[src/rtl/pipeline_pkg.sv]
// Shared pipeline constants: per-boundary bundle widths, control-bundle field
// offsets and the NOP control word inserted for bubbles.
package pipeline_pkg;

  localparam int unsigned IFID_CTRL_WIDTH  = 2;
  localparam int unsigned IFID_DATA_WIDTH  = 64;
  localparam int unsigned IDEX_CTRL_WIDTH  = 6;
  localparam int unsigned IDEX_DATA_WIDTH  = 96;
  localparam int unsigned EXMEM_CTRL_WIDTH = 4;
  localparam int unsigned EXMEM_DATA_WIDTH = 64;
  localparam int unsigned MEMWB_CTRL_WIDTH = 2;
  localparam int unsigned MEMWB_DATA_WIDTH = 32;

  localparam int unsigned CTRL_REG_WRITE  = 0;
  localparam int unsigned CTRL_MEM_TO_REG = 1;
  localparam int unsigned CTRL_MEM_READ   = 2;
  localparam int unsigned CTRL_MEM_WRITE  = 3;
  localparam int unsigned CTRL_ALU_SRC    = 4;
  localparam int unsigned CTRL_BRANCH     = 5;

  // All-zero control: no register write, no memory access, no branch.
  localparam int unsigned CTRL_MAX_WIDTH = 8;
  localparam logic [CTRL_MAX_WIDTH-1:0] CTRL_NOP = '0;

  function automatic logic [1:0] entry_count(input logic a, input logic b);
    return {1'b0, a} + {1'b0, b};
  endfunction

endpackage

[src/rtl/pipeline_stage_buffer_entry.sv]
// stage_entry: valid-tagged holding register. Clear beats load beats drop;
// the payload is kept when the entry empties so out_data holds its last value.
module stage_entry #(
  parameter int unsigned WIDTH = 8
) (
  input  logic             clock,
  input  logic             reset,
  input  logic             clear,
  input  logic             load,
  input  logic             drop,
  input  logic [WIDTH-1:0] d,
  output logic             valid,
  output logic [WIDTH-1:0] q
);

  always_ff @(posedge clock or posedge reset) begin
    if (reset) begin
      valid <= 1'b0;
      q     <= '0;
    end else begin
      if (clear)     valid <= 1'b0;
      else if (load) valid <= 1'b1;
      else if (drop) valid <= 1'b0;
      if (load && !clear) q <= d;
    end
  end

endmodule

[src/rtl/pipeline_stage_buffer.sv]
// Elastic interstage buffer: valid/ready handshake, optional skid entry,
// synchronous flush and NOP-forced control on bubbles.
module pipeline_stage_buffer
  import pipeline_pkg::*;
#(
  parameter int unsigned CTRL_WIDTH = 4,
  parameter int unsigned DATA_WIDTH = 32,
  parameter bit          SKID       = 1'b1
) (
  input  logic                  clock,
  input  logic                  reset,
  input  logic                  flush,
  input  logic                  in_valid,
  output logic                  in_ready,
  input  logic [CTRL_WIDTH-1:0] in_ctrl,
  input  logic [DATA_WIDTH-1:0] in_data,
  output logic                  out_valid,
  input  logic                  out_ready,
  output logic [CTRL_WIDTH-1:0] out_ctrl,
  output logic [DATA_WIDTH-1:0] out_data,
  output logic [1:0]            occupancy
);

  localparam int unsigned W = CTRL_WIDTH + DATA_WIDTH;

  logic         main_valid, skid_valid;
  logic [W-1:0] main_q, skid_q, main_d;
  logic         accept, fire;
  logic         main_load, main_drop, skid_load, skid_drop;

  assign accept = in_valid & in_ready;
  assign fire   = main_valid & out_ready;

  // With a skid entry, in_ready comes straight from a flop.
  assign in_ready = SKID ? ~skid_valid : (~main_valid | out_ready);

  always_comb begin
    main_load = 1'b0;
    main_drop = 1'b0;
    skid_load = 1'b0;
    skid_drop = 1'b0;
    main_d    = {in_ctrl, in_data};
    if (SKID) begin
      skid_load = accept & main_valid & ~fire;
      skid_drop = skid_valid & fire;
      main_load = fire ? (skid_valid | accept) : (~main_valid & accept);
      if (skid_valid) main_d = skid_q;
    end else begin
      main_load = accept;
    end
    main_drop = fire & ~main_load;
  end

  stage_entry #(.WIDTH(W)) u_main (
    .clock (clock),
    .reset (reset),
    .clear (flush),
    .load  (main_load),
    .drop  (main_drop),
    .d     (main_d),
    .valid (main_valid),
    .q     (main_q)
  );

  generate
    if (SKID) begin : g_skid
      stage_entry #(.WIDTH(W)) u_skid (
        .clock (clock),
        .reset (reset),
        .clear (flush),
        .load  (skid_load),
        .drop  (skid_drop),
        .d     ({in_ctrl, in_data}),
        .valid (skid_valid),
        .q     (skid_q)
      );
    end else begin : g_no_skid
      assign skid_valid = 1'b0;
      assign skid_q     = '0;
    end
  endgenerate

  assign out_valid = main_valid;
  assign out_ctrl  = main_valid ? main_q[W-1 -: CTRL_WIDTH] : CTRL_WIDTH'(CTRL_NOP);
  assign out_data  = main_q[DATA_WIDTH-1:0];
  assign occupancy = entry_count(main_valid, skid_valid);

endmodule
[config.mk]
export PLATFORM = ihp-sg13g2
export DESIGN_NAME = pipeline_stage_buffer
export DESIGN_NICKNAME = d
export VERILOG_FILES = /design/src/rtl/pipeline_pkg.sv /design/src/rtl/pipeline_stage_buffer_entry.sv /design/src/rtl/pipeline_stage_buffer.sv
export SDC_FILE = /design/constraint.sdc
export NUM_CORES = 1
export LEC_CHECK = 0
export ABC_AREA = 1
export BUFFER_PORTS_ARGS = -buffer_cell sg13g2_buf_4
export CAP_MARGIN = 20
export CORE_MARGIN = 24
export CORE_UTILIZATION = 55
export DETAILED_ROUTE_END_ITERATION = 7
export PLACE_DENSITY = 0.87
export SLEW_MARGIN = 0
export SYNTH_ARGS = -nofsm -noshare
export SYNTH_HDL_FRONTEND = slang
export SYNTH_SLANG_ARGS = --single-unit
[constraint.sdc]
create_clock -name clock -period 4.7 [get_ports clock]
set_input_delay 0.47 -clock clock [delete_from_list [all_inputs] [get_ports clock]]
set_output_delay 0.47 -clock clock [all_outputs]
set_load 0.005 [all_outputs]
==> impl_metrics.csv, run 1 <==
group,metric,value,unit
logic_synthesis,syn-cell-area,6960,um^2
routing,via_count,3331,
finish,seqCellArea,3630,um^2
cts,numCtsBuffers,17,
pwr,powerDensity,207,nW/um^2
global_route,grt_overflow_total,0,
status,violations,"max-fanout violations",
placement,hpwlAfterDp,11200,um
finish,num_antenna_cells,0,
floorplan,die_h,160,um
floorplan,core-area,12300,um^2
sta,clock_skew,2.71,ps
routing,drt_iter0_drc,289,
routing,postRouteAntennaNets,0,
sta,worstMarginPinSlew,241,ps
status,status,"complete, but fails checks",
global_route,grt_pass1_wl,22300,um
cts,clockBufferDepth,2,
sta,final_hold_viol_count,0,
cts,numClockSinks,74,
logic_synthesis,syn_avg_cell_area,14.3,um^2
cts,cts-resized-gates,0,
hold_path,holdCritPathClass,"register to register",
global_route,grtUsageTotal,0.0755,
floorplan,die_x,160,um
routing,drc,0,
routing,drt_first_pass_iters,4,
finish,design_area,8280,um^2
logic_synthesis,postSynthCellCount,487,
placement,dpl_cell_area,7860,um^2
sta,fin_tns_setup,0,ps
floorplan,taps,0,
finish,nFillCells,611,
routing,metal4_length,379,um
cts,htree_levels,4,
critical_path,crit_path_max_fanout,8,
sta,fmax,0.627,GHz
sta,grt_setup_unrepaired,"false",
logic_synthesis,seq_area_frac_synth,0.521,
floorplan,row_count,29,
critical_path,crit_arrival,1810,ps
global_route,grt_max_degree,17,
finish,final_common_cell,"nand2_1",
cts,cts_setup_buffers,0,
finish,multiInputGateArea,2640,um^2
placement,gp_congestion,0.507,
critical_path,path_class,"register to register",
floorplan,ios,81,
routing,wl_per_cell,24.1,um
critical_path,cp-end-kind,"register",
logic_synthesis,synth_nets,528,
routing,wl_metal2,7570,um
cts,cts_hold_buf,0,
logic_synthesis,ys_ff_latch,74,
logic_synthesis,synth_cell_types,15,
global_route,antenna_found_initial,0,
finish,drive_above_1_share,0.181,
finish,syn_to_final_growth,19.1,%
sta,setup_viol,0,
cts,clk_latency,330,ps
pwr,cellLeakagePower,0.307,uW
sta,post-route-min-period,1590,ps
finish,nNetsFinal,616,
floorplan,start_util,0.565,
pwr,ir_drop,7080,uV
floorplan,dieArea,25700,um^2
run,drv_cap,0,
cts,cts_tree,"done",
routing,metal3_length,6000,um
sta,max-slew-margin-rel,0.904,
critical_path,required,4910,ps
routing,vias_per_cell,5.75,
placement,port_buffers,80,
global_route,grt_pass1_vias,3401,
critical_path,start_kind,"register",
cts,clk_pin_slew_worst_paths,30,ps
routing,wirelength,13900,um
logic_synthesis,ys_warn_count,1,
cts,cts-root-buf,"buf_4",
sta,min_period_over_period,0.339,
sta,final_max_slew_viol_count,0,
finish,mostFrequentLayoutCells,"nand2_1, buf_4, dfrbpq_1, nand3_1, buf_1",
sta,drv_fanout,1,
## layout make-up
type / count / area share
Multi-Input combinational cell: 341 / 0.319
Timing Repair Buffer: 133 / 0.187
Inverter: 8 / 0.00569
Clock buffer: 17 / 0.0473
Clock inverter: 6 / 0.00394
Sequential cell: 74 / 0.438
## critical path: stages, from the launching register on
cell      delay [ps]
dfrbpq_1         270
buf_1            210
inv_2            100
nand2_2           60
nor2_2            60
nand2_2           60
buf_1            170
buf_1            210
buf_1            200
nand2_1           90
nand2_1           40
## state kept, by name, indices dropped and copies added (netlist names)
name	cells
g_skid.u_skid.q	36
g_skid.u_skid.valid	1
u_main.q	36
u_main.valid	1
## synth_stat cells
cell	count	area [um^2]
o21ai_1	1	9.07
a21o_1	1	12.7
dfrbpq_1	74	3630
nor2_1	2	14.5
xor2_1	1	14.5
nand2_1	258	1870
nand2_2	3	32.7
nand3_1	72	653
buf_2	12	109
inv_1	6	32.7
buf_4	8	116
nor2_2	3	32.7
inv_2	2	14.5
buf_1	38	276
buf_8	6	142
## power breakdown
group	switching (uW)	internal [uW]
clock	165	260
sequential	46.5	1030
combinational	106	116
## metrics by stage
stage | hold slack (ps) | utilization | std cells | setup slack, ps | power (uW)
finish | 287 | 0.673 | 579 | 3110 | 1720
global route | 266 | 0.673 | 579 | 2960 | 1790
CTS | 278 | 0.673 | 579 | 3130 | 1730
detailed placement | 279 | 0.638 | 556 | 2960 | 1300
global placement | 275 | 0.638 | 556 | 3010 | 1290
floorplan | 263 | - | 487 | 2730 | 1200
## routing by layer
layer / part of all wire / GRT usage / vias to the layer above
Metal5: 0 / 0 / -
Metal1: - / - / 1732
Metal4: 0.027 / 0 / 0
Metal2: 0.54 / 0.198 / 1537
Metal3: 0.43 / 0.113 / 62
## worst paths after layout
path                                     start                   to  slack (ps)  depth (start not counted)
max in group asynchronous                reset   g_skid.u_skid.q[8]        3350                          6
max                        g_skid.u_skid.valid  g_skid.u_skid.q[26]        3110                         10
min in group asynchronous                reset         u_main.q[21]         390                          2
min                        g_skid.u_skid.q[32]  g_skid.u_skid.q[32]         290                          2
min reg2reg                g_skid.u_skid.q[32]  g_skid.u_skid.q[32]         290                          2
max reg2reg                g_skid.u_skid.valid  g_skid.u_skid.q[26]        3110                         10
## logic make-up after synthesis
| family | synth area share |
|---|---|
| DFF | 0.521 |
| xor gates and xnor gates | 0.00209 |
| AOI/OAI and AO/OA | 0.00313 |
| buffers and inverters | 0.0991 |
| and+or+nand+nor | 0.375 |
No activity file was read; power rests on OpenSTA's default activity.
==> inputs of run 2 (changes only) <==
Clock period 4.7 ns to 1.5 ns, I/O delays scaled along.
==> run 2 against run 1 <==
The flow still finishes with violations (max-fanout violations); largest cell class unchanged; via count up 4.5%; highest routed layer unchanged; cell area grew 7.0%; total power increased to 3.2 times the previous value; first-iteration DRC count is 15% lower; clock skew is 1.6 ps higher.
==> impl_metrics.csv, run 2 (same netlist as run 1, synthesis figures left out) <==
group,metric,value,unit
placement,port_buffers,80,
cts,numClockSinks,74,
hold_path,min_path_cells,3,
critical_path,crit_path_max_incr_delay,210,ps
critical_path,required,1710,ps
critical_path,r2r-start,"g_skid.u_skid.valid",
cts,clk_pin_slew_worst_paths,30,ps
cts,cts_setup_buffers,0,
floorplan,row_count,29,
hold_path,worst_hold_path.endpoint,"g_skid.u_skid.q[7]",
sta,final_max_slew_viol_count,0,
global_route,grt_pass1_vias,3531,
routing,vias_per_cell,5.67,
sta,max-slew-margin-rel,0.905,
critical_path,critical-path-slowest-cell,"dfrbpq_1",
routing,wirelength,14800,um
global_route,grtUsageTotal,0.0772,
finish,mostFrequentLayoutCells,"nand2_1, buf_4, dfrbpq_1, nand3_1, buf_1",
floorplan,ios,81,
sta,fmax,0.784,GHz
global_route,grt_pass1_wl,22800,um
placement,hpwlAfterDp,10900,um
sta,setup_viol,0,
global_route,grt_max_degree,17,
finish,reg_top3,"g_skid.u_skid.q (36), u_main.q (36)",
status,violations,"max-fanout violations",
finish,nNetsFinal,651,
hold_path,holdCritPathClass,"input pin to register",
floorplan,dieArea,25700,um^2
critical_path,cp-end-kind,"register",
critical_path,cp_common_cell,"buf_1",
floorplan,start_util,0.565,
global_route,grt_overflow_total,0,
finish,fin_util,0.720,
status,status,"complete, but fails checks",
cts,cts_tree,"done",
cts,htree_levels,4,
cts,clk_latency,330,ps
floorplan,core-area,12300,um^2
finish,num_antenna_cells,0,
placement,gp_congestion,0.507,
pwr,ir_drop,6300,uV
cts,cts-root-buf,"buf_4",
routing,via_count,3482,
pwr,powerDensity,617,nW/um^2
critical_path,crit_path_max_fanout,8,
sta,min_period_over_period,0.850,
sta,fin_hold_ws,8.90,ps
sta,fin_tns_setup,0,ps
cts,clockBufferDepth,2,
sta,worstMarginPinSlew,237,ps
critical_path,path_class,"register to register",
global_route,antenna_found_initial,0,
critical_path,path_cells,"inv_2 -> nand2_2 -> nor2_2 -> buf_1 -> buf_1 -> nand3_1 -> nand2_1",
routing,drc,0,
finish,syn_to_final_growth,27.4,%
routing,drt_first_pass_iters,4,
critical_path,rr_endpoint,"g_skid.u_skid.q[26]",
sta,final_hold_viol_count,0,
floorplan,taps,0,
finish,layout.cells.non_filler,614,
hold_path,hp-start,"in_data[7]",
routing,drt_iter0_drc,247,
placement,dp_cells,557,
critical_path,crit_arrival,1490,ps
run,drv_cap,0,
sta,post-route-min-period,1280,ps
critical_path,start_kind,"register",
sta,grt_setup_unrepaired,"false",
finish,drive_above_1_share,0.179,
sta,clock_skew,4.27,ps
pwr,cellLeakagePower,0.287,uW
floorplan,die_h,160,um
critical_path,r2r_slack,220,ps
floorplan,die_x,160,um
routing,wl_per_cell,24.1,um
cts,numCtsBuffers,17,
routing,postRouteAntennaNets,0,
critical_path,reg2reg_depth,7,
finish,final_common_cell,"nand2_1",
sta,drv_fanout,1,
-- run 2: final cells by class --
class                   instances  area (um^2)
fillers                       565         3450
repair buffers                168         2120
multi-input cells             341         2640
clock buffers                  17          392
clock inverters                 6         32.7
flip-flops and latches         74         3630
inverters                       8         49.0
-- run 2: per-stage QoR --
stage / setup slack [ps] / instance area, um^2 / total power (uW)
final: 224 / 8860 / 5470
after global routing: 93.6 / 8860 / 5690
after detailed placement: 288 / 7880 / 4080
after CTS: 266 / 8700 / 5460
after global placement: 348 / 7880 / 4040
after floorplan: 499 / 6960 / 3740
-- run 2: worst max-delay path by stage --
stage / startpoint / endpoint / slack [ps] / depth (start not counted)
floorplan: reset / g_skid.u_skid.q[0] / 500 / 1
global placement: g_skid.u_skid.valid / u_main.q[22] / 350 / 8
detailed placement: g_skid.u_skid.valid / u_main.q[24] / 290 / 8
CTS: g_skid.u_skid.valid / u_main.q[24] / 270 / 8
global route: g_skid.u_skid.valid / u_main.q[22] / 90 / 8
finish: g_skid.u_skid.valid / g_skid.u_skid.q[26] / 220 / 7
-- run 2: critical path: cells and delay by family (launching register included) --
kind | cells | cell delay [ps]
buf+inv | 3 | 520
flops | 1 | 210
simple gates | 4 | 420
-- run 2: what timing repair did --
item                      in CTS  in global routing
hold buffers                  24                 10
gates resized for setup        0                  0
hold endpoints to repair      24                 10
-- run 2: routing by layer --
metal | wire length [um] | global-route usage | vias up | part of all wire
Metal3 | 5950 | 0.112 | 89 | 0.40
Metal1 | - | - | 1800 | -
Metal2 | 8280 | 0.207 | 1593 | 0.56
Metal4 | 575 | 0.00104 | 0 | 0.039
Metal5 | 0 | 0 | - | 0
-- run 2: report_power, final --
part           internal (uW)  total [uW]  switching (uW)
sequential              3210        3370             156
clock                    815        1340             528
combinational            411         756             345
total                   4440        5470            1030
